$ cat config.mk
export PLATFORM = ihp-sg13g2
export DESIGN_NAME = uart_cmd_ctrl
export DESIGN_NICKNAME = d
export VERILOG_FILES = /design/src/rtl/uart_cmd_pkg.sv /design/src/rtl/uart_cmd_ctrl.sv
export SDC_FILE = /design/constraint.sdc
export NUM_CORES = 1
export LEC_CHECK = 0
export BUFFER_PORTS_ARGS = -buffer_cell sg13g2_buf_1
export CORE_ASPECT_RATIO = 1.25
export CORE_MARGIN = 30
export CORE_UTILIZATION = 50
export DETAILED_ROUTE_END_ITERATION = 12
export GPL_ROUTABILITY_DRIVEN = 0
export PLACE_DENSITY = 0.78
export SLEW_MARGIN = 20
export SYNTH_ARGS = -nofsm -noshare
export SYNTH_HDL_FRONTEND = slang
export SYNTH_SLANG_ARGS = --single-unit
$ cat constraint.sdc
create_clock -name clk -period 1.11 [get_ports clk]
set_input_delay 0.0555 -clock clk [delete_from_list [all_inputs] [get_ports clk]]
set_output_delay 0.0555 -clock clk [all_outputs]
set_load 0.01 [all_outputs]
$ cat src/rtl/uart_cmd_pkg.sv
// Shared constants and state encoding for the UART command frame parser.
// Frame layout: SYNC, OP, ADDR[4], DATA[4], CSUM (little-endian fields).
package uart_cmd_pkg;

    localparam logic [7:0] SYNC_BYTE = 8'hA5;
    localparam logic [7:0] OP_READ   = 8'h00;
    localparam logic [7:0] OP_WRITE  = 8'h01;
    localparam int         FRAME_LEN = 11;

    typedef enum logic [2:0] {
        S_IDLE,
        S_OP,
        S_ADDR,
        S_DATA,
        S_CSUM,
        S_ISSUE
    } state_t;

    function automatic logic is_legal_op(input logic [7:0] op);
        return (op == OP_READ) || (op == OP_WRITE);
    endfunction

endpackage

$ cat src/rtl/uart_cmd_ctrl.sv
// Frame parser/sequencer between the UART RX byte stream and the system bus.
// Optional inter-byte timeout is built when UART_CMD_TIMEOUT_EN is defined.
module uart_cmd_ctrl
    import uart_cmd_pkg::*;
#(
    parameter int ADDR_W         = 32,
    parameter int DATA_W         = 32,
    parameter int TIMEOUT_CYCLES = 100000
) (
    input  logic              clk,
    input  logic              rst,
    input  logic [7:0]        rx_data,
    input  logic              rx_valid,
    output logic              rx_ready,
    output logic              cmd_valid,
    input  logic              cmd_ready,
    output logic              cmd_we,
    output logic [ADDR_W-1:0] cmd_addr,
    output logic [DATA_W-1:0] cmd_wdata,
    output logic              err_checksum,
    output logic              err_opcode,
    output logic              err_timeout,
    output logic              busy
);

    state_t      state_q, state_d;
    logic [1:0]  idx_q, idx_d;
    logic [7:0]  xor_q, xor_d;
    logic [31:0] addr_q, addr_d;
    logic [31:0] wdata_q, wdata_d;
    logic        we_q, we_d;
    logic        err_checksum_q, err_checksum_d;
    logic        err_opcode_q, err_opcode_d;
    logic        err_timeout_q, err_timeout_d;
    logic        byte_acc;
    logic        timeout_hit;

    assign rx_ready  = (state_q != S_ISSUE);
    assign byte_acc  = rx_valid && rx_ready;
    assign cmd_valid = (state_q == S_ISSUE);
    assign busy      = (state_q != S_IDLE);
    assign cmd_we    = we_q;
    assign cmd_addr  = addr_q[ADDR_W-1:0];
    assign cmd_wdata = wdata_q[DATA_W-1:0];
    assign err_checksum = err_checksum_q;
    assign err_opcode   = err_opcode_q;
    assign err_timeout  = err_timeout_q;

`ifdef UART_CMD_TIMEOUT_EN
    localparam int TMO_W = (TIMEOUT_CYCLES > 2) ? $clog2(TIMEOUT_CYCLES) : 1;

    logic [TMO_W-1:0] tmo_q, tmo_d;
    logic             counting;

    // Counter only runs while a partial frame is outstanding; any accepted byte restarts it.
    always_comb begin
        counting    = (state_q == S_OP) || (state_q == S_ADDR) ||
                      (state_q == S_DATA) || (state_q == S_CSUM);
        tmo_d       = tmo_q + 1'b1;
        if (!counting || byte_acc) begin
            tmo_d = '0;
        end
        timeout_hit = counting && (tmo_q == TMO_W'(TIMEOUT_CYCLES - 1));
    end

    always_ff @(posedge clk) begin
        if (rst) begin
            tmo_q <= '0;
        end else begin
            tmo_q <= tmo_d;
        end
    end
`else
    assign timeout_hit = 1'b0;
`endif

    // A timeout wins over a byte arriving in the same cycle, which is then dropped.
    always_comb begin
        state_d        = state_q;
        idx_d          = idx_q;
        xor_d          = xor_q;
        addr_d         = addr_q;
        wdata_d        = wdata_q;
        we_d           = we_q;
        err_checksum_d = 1'b0;
        err_opcode_d   = 1'b0;
        err_timeout_d  = 1'b0;
        if (timeout_hit) begin
            state_d       = S_IDLE;
            err_timeout_d = 1'b1;
        end else begin
            unique case (state_q)
                S_IDLE: begin
                    if (byte_acc && (rx_data == SYNC_BYTE)) begin
                        state_d = S_OP;
                    end
                end
                S_OP: begin
                    if (byte_acc) begin
                        if (is_legal_op(rx_data)) begin
                            we_d    = rx_data[0];
                            xor_d   = rx_data;
                            idx_d   = 2'd0;
                            state_d = S_ADDR;
                        end else begin
                            err_opcode_d = 1'b1;
                            state_d      = S_IDLE;
                        end
                    end
                end
                S_ADDR: begin
                    if (byte_acc) begin
                        addr_d[{idx_q, 3'b000} +: 8] = rx_data;
                        xor_d = xor_q ^ rx_data;
                        idx_d = idx_q + 2'd1;
                        if (idx_q == 2'd3) begin
                            state_d = S_DATA;
                        end
                    end
                end
                S_DATA: begin
                    if (byte_acc) begin
                        wdata_d[{idx_q, 3'b000} +: 8] = rx_data;
                        xor_d = xor_q ^ rx_data;
                        idx_d = idx_q + 2'd1;
                        if (idx_q == 2'd3) begin
                            state_d = S_CSUM;
                        end
                    end
                end
                S_CSUM: begin
                    if (byte_acc) begin
                        if (rx_data == xor_q) begin
                            state_d = S_ISSUE;
                        end else begin
                            err_checksum_d = 1'b1;
                            state_d        = S_IDLE;
                        end
                    end
                end
                S_ISSUE: begin
                    if (cmd_ready) begin
                        state_d = S_IDLE;
                    end
                end
                default: state_d = S_IDLE;
            endcase
        end
    end

    always_ff @(posedge clk) begin
        if (rst) begin
            state_q        <= S_IDLE;
            idx_q          <= 2'd0;
            xor_q          <= 8'h00;
            addr_q         <= 32'h0;
            wdata_q        <= 32'h0;
            we_q           <= 1'b0;
            err_checksum_q <= 1'b0;
            err_opcode_q   <= 1'b0;
            err_timeout_q  <= 1'b0;
        end else begin
            state_q        <= state_d;
            idx_q          <= idx_d;
            xor_q          <= xor_d;
            addr_q         <= addr_d;
            wdata_q        <= wdata_d;
            we_q           <= we_d;
            err_checksum_q <= err_checksum_d;
            err_opcode_q   <= err_opcode_d;
            err_timeout_q  <= err_timeout_d;
        end
    end

endmodule

==> impl_metrics.yaml, run 1 <==
placed_design:
  place_inst: 587
  placed_area_um2: 8324
  portBuffers: 81
  hpwl_mm: 12.25
cells_and_area:
  fin_nets: 625
  layout_commonest_cell: "buf_1"
  area_growth_pct: 26.63
  fill_cells: 721
  stdcell_count: 611
  final_cell_mix: "120 x buf_1, 80 x tiehi, 78 x dfrbpq_1, 69 x nand2_1, 50 x a21oi_1"
  final_cell_area_um2: 8905
  multi_input_area_um2: 2769
  register_area_um2: 3923
  num_antenna_cells: 0
  drive_gt1_frac: 0.09002
route:
  routed_via_density: 5.401
  drc_errors: 0
  routedWlPerCell_um: 25.74
  dr.pass1.iters: 4
  drtAntennaViolNets: 0
  vias: 3300
  wirelength_mm: 15.73
  drt_iter0_drc: 251
setup_path:
  criticalPathCategory: "reg2reg"
  reg2reg_from: "state_q[2]$_SDFFE_PP0P_"
  critPathMaxFanout: 8
  rr_endpoint: "cmd_addr[10]$_SDFFE_PP0P_"
  worstPathArrival_ns: 1.29
  cp.required_ns: 1.32
  start_kind: "register"
  r2r_cells: 6
  crit_path_end_kind: "register"
  reg2reg_slack_ns: 0.03
timing:
  post-route-period-util: 0.9745
  fmax_mhz: 924.5
  rsz0062_at_grt: "true"
  min_period_ns: 1.082
  slew_headroom: 0.8414
  hold_violations: 0
  setup_viol: 0
  tightestPinTransition_ns: 0.3977
  slew_violations: 0
  drv_fanout: 1
  final.setup.tns_ns: 0
  clock_skew_ns: 0.003252
  whs_ns: 0.02730
floorplanning:
  tap_cells: 0
  coreArea_um2: 13970
  die_area_um2: 31990
  die_h_um: 192.6
  start_util: 0.5034
  pin_count: 83
  dieWidth_um: 166.1
  rows: 35
logic_synthesis:
  ys_ff_latch: 80
  ys_seq_area_frac: 0.5573
  ys.warnings.count: 1
  synth_ff_type: "dfrbpq_1"
  synth_compound_area_frac: 0.1130
  synth_comb_area_leader: "simple AND/OR/NAND/NOR gates"
  synth-simple-area-share: 0.2033
  synth_cells: 403
  synth-xor-area-share: 0.03303
  netlist-cell-type-count: 34
  avgSynthCellArea_um2: 17.45
  syn_area_um2: 7033
  muxShareOfSynthArea: 0.04128
power:
  p_per_area_nw_per_um2: 659.3
  max-vdd-ir-drop_mv: 8.375
  p_leak_nw: 358.2
  p_total_w: 0.005871
worst_hold_path:
  whs_path_depth: 4
  hp-start: "rx_data[5]"
  hold_path_end: "cmd_wdata[29]$_SDFFE_PP0P_"
  hp-class: "in2reg"
cts:
  cts-htree-levels: 4
  clk_path_buf_depth: 2
  cts_sinks: 80
  cts_tree: "done"
  numCtsBuffers: 17
  clock_latency_ns: 0.33
  root_buffer: "buf_4"
  clk_pin_slew_ns: 0.03
global_route:
  grt_max_degree: 17
  grt_overflow: 0
  grt.total_usage: 0.06783
  grt_antenna_before_repair: 0
  grt_pass1_vias: 3366
  grt_pass1_wl_mm: 23.96
run:
  drv_cap: 0
run_status:
  status: "finished with violations"
  violations: "fanout limit"
==> logic make-up after synthesis <==
group / after synthesis
AND/OR/NAND/NOR: 168
AO/OA/AOI/OAI: 85
flip-flops: 80
buffers and inverters: 36
XOR/XNOR: 16
multiplexers: 16
other: 2
==> area by class of cell <==
class / instances / share of cell area
Timing Repair Buffer: 143 / 0.1355
Inverter: 5 / 0.003056
Multi-Input combinational cell: 285 / 0.3109
Clock buffer: 17 / 0.04401
Tie cell: 81 / 0.06601
Sequential cell: 80 / 0.4405
==> where the power goes <==
part / switching (W) / total [W] / internal (W)
clock: 0.000727 / 0.00181 / 0.00109
sequential: 0.000000154 / 0.00390 / 0.00390
combinational: 0.000126 / 0.000162 / 0.0000357
total: 0.000853 / 0.00587 / 0.00502
==> metal layers <==
layer	routed length, µm	track usage	part of all wire
Metal4	703	0.0004271	0.045
Metal2	8749	0.1912	0.56
Metal3	6260	0.09271	0.40
Metal5	17	0	0.0011
==> synthesized netlist by cell type (all sizes together) (5+ instances only) <==
| cell | number | share of area |
|---|---|---|
| inv | 5 | 0.0039 |
| buf | 31 | 0.046 |
| mux2 | 16 | 0.041 |
| o21ai | 21 | 0.027 |
| a21oi | 52 | 0.067 |
| nand2 | 72 | 0.075 |
| nor2b | 20 | 0.027 |
| nor2 | 24 | 0.027 |
| nand3 | 10 | 0.013 |
| dfrbpq | 80 | 0.56 |
| nor3 | 5 | 0.0075 |
| a22oi | 11 | 0.017 |
| nand2b | 22 | 0.028 |
| xnor2 | 16 | 0.033 |
==> sequential cells by signal, indices dropped and copies added (netlist names) <==
signal / cells
cmd_addr: 32
cmd_wdata: 32
cmd_we: 1
err_checksum: 1
err_opcode: 1
idx_q: 2
state_q: 3
xor_q: 8
==> critical path, cell delays in order, from the launching register on <==
cell and delay [ns]:
dfrbpq_2 0.21, nor2_2 0.08, and3_2 0.18, nand3b_1 0.10
buf_4 0.13, mux2_1 0.15, nor2b_1 0.10
==> per-stage QoR <==
stage | setup slack [ns] | util
finish | 0.02835 | 0.6374
global route | -0.02826 | 0.6374
CTS | -0.01526 | 0.6275
detailed placement | -0.05344 | 0.5958
global placement | -0.01344 | 0.5958
floorplan | 0.06976 | -
==> repair_timing <==
action / in CTS / in global routing
endpoints found under the hold margin: 6 / 0
setup buffers: 0 / 6
hold buffers: 2 / 0
endpoints found under the setup margin: 18 / 50
cloned: 0 / 0
pin swaps: 0 / 3
resized for setup: 7 / 15
==> worst max path at each step <==
stage	to	startpoint	cells after the start	slack [ns]
6_report	cmd_addr[10]$_SDFFE_PP0P_	state_q[2]$_SDFFE_PP0P_	6	0.03
5_1_grt	cmd_wdata[0]$_SDFFE_PP0P_	state_q[1]$_SDFFE_PP0P_	7	-0.03
4_1_cts	rx_ready	state_q[2]$_SDFFE_PP0P_	6	-0.02
3_5_place_dp	cmd_wdata[6]$_SDFFE_PP0P_	state_q[1]$_SDFFE_PP0P_	7	-0.05
3_3_place_gp	cmd_wdata[1]$_SDFFE_PP0P_	state_q[1]$_SDFFE_PP0P_	7	-0.01
2_1_floorplan	cmd_addr[0]$_SDFFE_PP0P_	state_q[2]$_SDFFE_PP0P_	7	0.07
No activity file was read; power rests on OpenSTA's default activity.
==> run 2, diff against run 1 <==
- ABC_AREA: unset -> 1
- CORE_UTILIZATION: 50 -> 49
- PLACE_DENSITY: 0.78 -> 0.77
==> run 2 against run 1 <==
Compared with the run above:
- the flow still finishes with violations (fanout limit)
- wire length decreased by 3.6%
- clock skew increased by 0.0016 ns
- final cell count is 3.4% higher
- maximum frequency grew 1.6%
- final area shrank 1.7%
- flip-flop and latch count is the same
- area after synthesis fell by 4.4%
- power rose by 23%
- largest cell class unchanged
==> impl_metrics.yaml, run 2 <==
floorplanning:
  rows: 34
  start_util: 0.5022
  dieWidth_um: 164.8
  die_h_um: 191.0
  coreArea_um2: 13390
  tap_cells: 0
  pin_count: 83
  die_area_um2: 31460
cts:
  clk_pin_slew_ns: 0.03
  cts-htree-levels: 4
  numCtsBuffers: 17
  root_buffer: "buf_4"
  cts_sinks: 80
  clk_path_buf_depth: 2
  cts_tree: "done"
  clock_latency_ns: 0.33
route:
  drtAntennaViolNets: 0
  wl_metal2_mm: 7.930
  wl_metal4_um: 603
  drt_iter0_drc: 198
  dr.pass1.iters: 4
  drc_errors: 0
  wirelength_mm: 15.17
  routedWlPerCell_um: 24.00
  wl_metal3_mm: 6.611
  routed_via_density: 5.427
  vias: 3430
worst_hold_path:
  hp-class: "in2reg"
timing:
  drv_fanout: 1
  final.setup.tns_ns: 0
  min_period_ns: 1.065
  hold_violations: 0
  post-route-period-util: 0.9595
  fmax_mhz: 938.9
  tightestPinTransition_ns: 0.1921
  slew_violations: 0
  fin_ws_ns: 0.04495
  clock_skew_ns: 0.004879
  rsz0062_at_grt: "true"
  slew_headroom: 0.9234
  setup_viol: 0
setup_path:
  start_kind: "register"
  cp.required_ns: 1.32
  worstPathArrival_ns: 1.27
  critPathMaxFanout: 6
  crit_path_end_kind: "register"
  criticalPathCategory: "reg2reg"
run:
  drv_cap: 0
placed_design:
  dp_slack_ns: -0.02239
  placed_area_um2: 8216
  hpwl_mm: 12.23
  portBuffers: 81
logic_synthesis:
  ys_seq_area_frac: 0.5830
  synth_ff_type: "dfrbpq_1"
  ys_top_cells_by_area: "dfrbpq_1 58%, a21oi_1 11%, o21ai_1 8.8%, inv_1 3.6%, nor2_1 2.9%"
  ys_ff_latch: 80
  muxShareOfSynthArea: 0
  syn_area_um2: 6722
  synthTopCellsByCount: "84 x a21oi_1, 80 x dfrbpq_1, 65 x o21ai_1"
  synth_comb_area_leader: "compound AO/OA/AOI/OAI gates"
  synth-simple-area-share: 0.1206
  avgSynthCellArea_um2: 16.56
  synth_compound_area_frac: 0.2030
  post-synth-top-count-cell: "a21oi_1"
  synth.top_cell.area_share: 0.5830
  synth_cells: 406
  yosys.area.top_type: "dfrbpq_1"
  ys.warnings.count: 1
  netlist-cell-type-count: 24
  synth-xor-area-share: 0.01727
power:
  clkPwrFrac: 0.249
  seqPwrFrac: 0.589
  switchingPower_w: 0.001499
  switching_share: 0.2081
  p_int_w: 0.005705
  combinationalPowerShare: 0.162
  p_per_area_nw_per_um2: 822.5
  max-vdd-ir-drop_mv: 10.71
  p_leak_nw: 328.7
global_route:
  grt_pass1_wl_mm: 23.13
  grt_overflow: 0
  grt_max_degree: 17
  grt.total_usage: 0.06693
  grt_antenna_before_repair: 0
  grt_pass1_vias: 3485
run_status:
  violations: "fanout limit"
  status: "finished with violations"
cells_and_area:
  drive_gt1_frac: 0.1076
  fin_nets: 646
  final_cell_mix: "124 x buf_1, 83 x a21oi_1, 80 x tiehi, 78 x dfrbpq_1, 65 x o21ai_1"
  final_cell_area_um2: 8758
  area_growth_pct: 30.28
  num_antenna_cells: 0
  fill_cells: 702
  layout_commonest_cell: "buf_1"
[run 2: power groups by stage]
stage	sequential [W]	clock [W]	combinational, W
3_3_place_gp	0.00426	0	0.00104
2_1_floorplan	0.00429	0	0.000702
3_5_place_dp	0.00427	0	0.00107
4_1_cts	0.00423	0.00183	0.00109
5_1_grt	0.00425	0.00193	0.00129
6_report	0.00424	0.00180	0.00117
[run 2: cell type report]
cell class | instances | area, µm² | share of cell area
Clock buffer | 17 | 391.9 | 0.04475
Inverter | 45 | 252.2 | 0.02880
Multi-Input combinational cell | 253 | 2315 | 0.2643
Sequential cell | 80 | 3923 | 0.4479
Tie cell | 81 | 587.9 | 0.06712
Timing Repair Buffer | 156 | 1288 | 0.1471
[run 2: stage by stage]
stage,util,total power (W),cells,hold slack [ns]
3_3_place_gp,0.6132,0.005300,606,0.2558
6_report,0.6542,0.007204,632,0.01942
5_1_grt,0.6542,0.007472,632,0.02559
4_1_cts,0.6475,0.007149,628,0.01686
3_5_place_dp,0.6137,0.005346,607,0.2678
2_1_floorplan,-,0.004988,485,0.1439
[run 2: layer usage]
metal,GRT usage,vias up,part of all wire
Metal5,0,-,0.0015
Metal4,0.0005686,3,0.040
Metal3,0.1048,99,0.44
Metal2,0.1687,1540,0.52
Metal1,-,1788,-
[run 2: worst paths after layout]
path,cells after the start,slack [ns],from,to
max,8,0.04,state_q[2]$_SDFFE_PP0P_,cmd_addr[14]$_SDFFE_PP0P_
min,3,0.02,rx_data[0],cmd_we$_SDFFE_PP0P_
max reg2reg,8,0.04,state_q[2]$_SDFFE_PP0P_,cmd_addr[14]$_SDFFE_PP0P_
min reg2reg,2,0.28,cmd_wdata[31]$_SDFFE_PP0P_,cmd_wdata[31]$_SDFFE_PP0P_
[run 2: logic make-up after synthesis]
| group | count (synthesis) |
|---|---|
| other | 2 |
| XOR/XNOR | 8 |
| AO/OA/AOI/OAI | 150 |
| AND/OR/NAND/NOR | 95 |
| buffers and inverters | 71 |
| flip-flops | 80 |
[run 2: what timing repair did]
item,in CTS,in global routing
hold endpoints to repair,6,0
resized for setup,2,15
hold buffers,3,0
pin swaps,1,1
endpoints found under the setup margin,5,74
setup buffers,1,6
[run 2: critical path: stages (launching register included)]
cell and delay [ns]:
dfrbpq_2 0.20, inv_4 0.05, nand2_2 0.06, nor2_2 0.07, nand2_2 0.12, nor2b_2 0.17, buf_2 0.14, o21ai_1 0.06
a21oi_1 0.07
==> run 3, diff against run 2 <==
- CTS_CLUSTER_DIAMETER: unset -> 60
- GPL_TIMING_DRIVEN: unset -> 0
- REMOVE_ABC_BUFFERS: unset -> 1
==> run 3 against run 2 <==
Compared with the run above:
- the run ends with fanout limit, setup timing unresolved
- die area did not move
- highest routed layer is now Metal4
- flip-flop and latch count unchanged
- largest power group unchanged
- clock skew grew 0.0037 ns
==> impl_metrics.yaml, run 3 (same netlist as run 2, synthesis figures left out) <==
timing:
  setup_viol: 10
  post-route-period-util: 1.028
  rsz0062_at_grt: "true"
  slew_violations: 0
  final.setup.tns_ns: -0.1764
  fin_ws_ns: -0.03077
  fmax_mhz: 876.6
  clock_skew_ns: 0.008618
  drv_fanout: 1
  tightestPinTransition_ns: 0.2590
  min_period_ns: 1.141
  slew_headroom: 0.8967
  hold_violations: 0
setup_path:
  critPathMaxStageDelay_ns: 0.20
  slowest_stage: "dfrbpq_2"
  cp.required_ns: 1.31
  cp_cell_sequence: "inv_4, nor3_2, buf_8, nand3_1, buf_4, nand2_2, buf_8, nand2b_1, a21oi_2"
  cpMostUsedCell: "buf_8"
  criticalPathCategory: "reg2reg"
  worstPathArrival_ns: 1.35
  start_kind: "register"
  critPathMaxFanout: 8
  crit_path_end_kind: "register"
run_status:
  violations: "fanout limit, setup timing"
  status: "finished with violations"
cts:
  cts_sinks: 80
  cts-htree-levels: 4
  cts_tree: "done"
  clk_pin_slew_ns: 0.03
  clk_path_buf_depth: 2
  root_buffer: "buf_4"
  numCtsBuffers: 17
  clock_latency_ns: 0.33
floorplanning:
  coreArea_um2: 13390
  pin_count: 83
  dieWidth_um: 164.8
  tap_cells: 0
  die_h_um: 191.0
  start_util: 0.5022
  rows: 34
  die_area_um2: 31460
route:
  drt_iter0_drc: 209
  drtAntennaViolNets: 0
  wirelength_mm: 16.43
  wl_metal3_mm: 6.761
  vias: 3550
  wl_metal4_mm: 1.111
  dr.pass1.iters: 4
  drc_errors: 0
  routed_via_density: 5.564
  routedWlPerCell_um: 25.75
  wl_metal2_mm: 8.555
cells_and_area:
  final_cell_mix: "129 x buf_1, 80 x a21oi_1, 80 x tiehi, 77 x dfrbpq_1, 65 x o21ai_1"
  fill_cells: 638
  fin_nets: 652
  post-route-util: 0.6759
  final_cell_area_um2: 9048
  area_growth_pct: 34.60
  drive_gt1_frac: 0.1160
  layout_commonest_cell: "buf_1"
  num_antenna_cells: 0
power:
  p_per_area_nw_per_um2: 813.4
  p_total_w: 0.007360
  p_leak_nw: 326.6
  max-vdd-ir-drop_mv: 8.541
placed_design:
  dp_slack_ns: -0.6270
  placed_area_um2: 7913
  portBuffers: 81
  hpwl_mm: 12.07
global_route:
  grt_max_degree: 17
  grt.total_usage: 0.06959
  grt_pass1_wl_mm: 23.91
  grt_overflow: 0
  grt_antenna_before_repair: 0
  grt_pass1_vias: 3433
worst_hold_path:
  hp-class: "in2reg"
run:
  drv_cap: 0
==> run 3: cell count changes in the layout (fill, tap and decap cells not counted), moves of 3 or more <==
cell and delta:
a21oi_2 +3, buf_8 +12, a21oi_1 -3, buf_2 -14, buf_4 +3, buf_1 +5
==> run 3: final timing paths <==
path / startpoint / to / slack, ns / cells after the start
worst max register to register: state_q[0]$_SDFFE_PP0P_ / xor_q[4]$_SDFFE_PP0P_ / -0.03 / 9
worst max-delay path: state_q[0]$_SDFFE_PP0P_ / xor_q[4]$_SDFFE_PP0P_ / -0.03 / 9
worst min register to register: cmd_wdata[9]$_SDFFE_PP0P_ / cmd_wdata[9]$_SDFFE_PP0P_ / 0.28 / 2
worst min-delay path: rx_data[4] / cmd_wdata[12]$_SDFFE_PP0P_ / 0.06 / 3
==> run 3: routing by layer <==
metal   global-route usage  up-vias  share of wire
Metal1                   -     1797              -
Metal2              0.1822     1592           0.52
Metal3              0.1026      161           0.41
Metal4            0.001706        0          0.068
Metal5                   0        -              0
==> run 3: critical path: cells and delay by family, from the launching register on <==
| kind | cells | cell delay (ns) |
|---|---|---|
| flip-flops | 1 | 0.20 |
| buffers and inverters | 4 | 0.37 |
| AO/OA/AOI/OAI | 1 | 0.07 |
| AND/OR/NAND/NOR | 4 | 0.38 |
==> run 3: cell type report <==
| type | instances | area [µm²] | area share |
|---|---|---|---|
| Sequential cell | 80 | 3925 | 0.4337 |
| Multi-Input combinational cell | 253 | 2335 | 0.2581 |
| Timing Repair Buffer | 162 | 1553 | 0.1716 |
| Tie cell | 81 | 587.9 | 0.06497 |
| Clock buffer | 17 | 391.9 | 0.04331 |
| Inverter | 45 | 255.8 | 0.02827 |
==> run 3: where the power goes <==
group	internal (W)	switching, W
Combinational	0.000568	0.000745
Sequential	0.00416	0.0000934
Clock	0.00108	0.000708
==> run 3: per-stage QoR <==
stage	std cells	hold WS, ns
floorplan	459	0.1082
global placement	540	0.2750
detailed placement	578	0.2762
CTS	620	0.04257
global route	638	0.04879
finish	638	0.06178
==> run 3: what timing repair did <==
| action | CTS | global route |
|---|---|---|
| setup buffers | 26 | 21 |
| setup endpoints to repair | 74 | 68 |
| pin swaps | 6 | 10 |
| hold buffers | 2 | 0 |
| gates resized for setup | 50 | 28 |
| hold endpoints to repair | 6 | 0 |
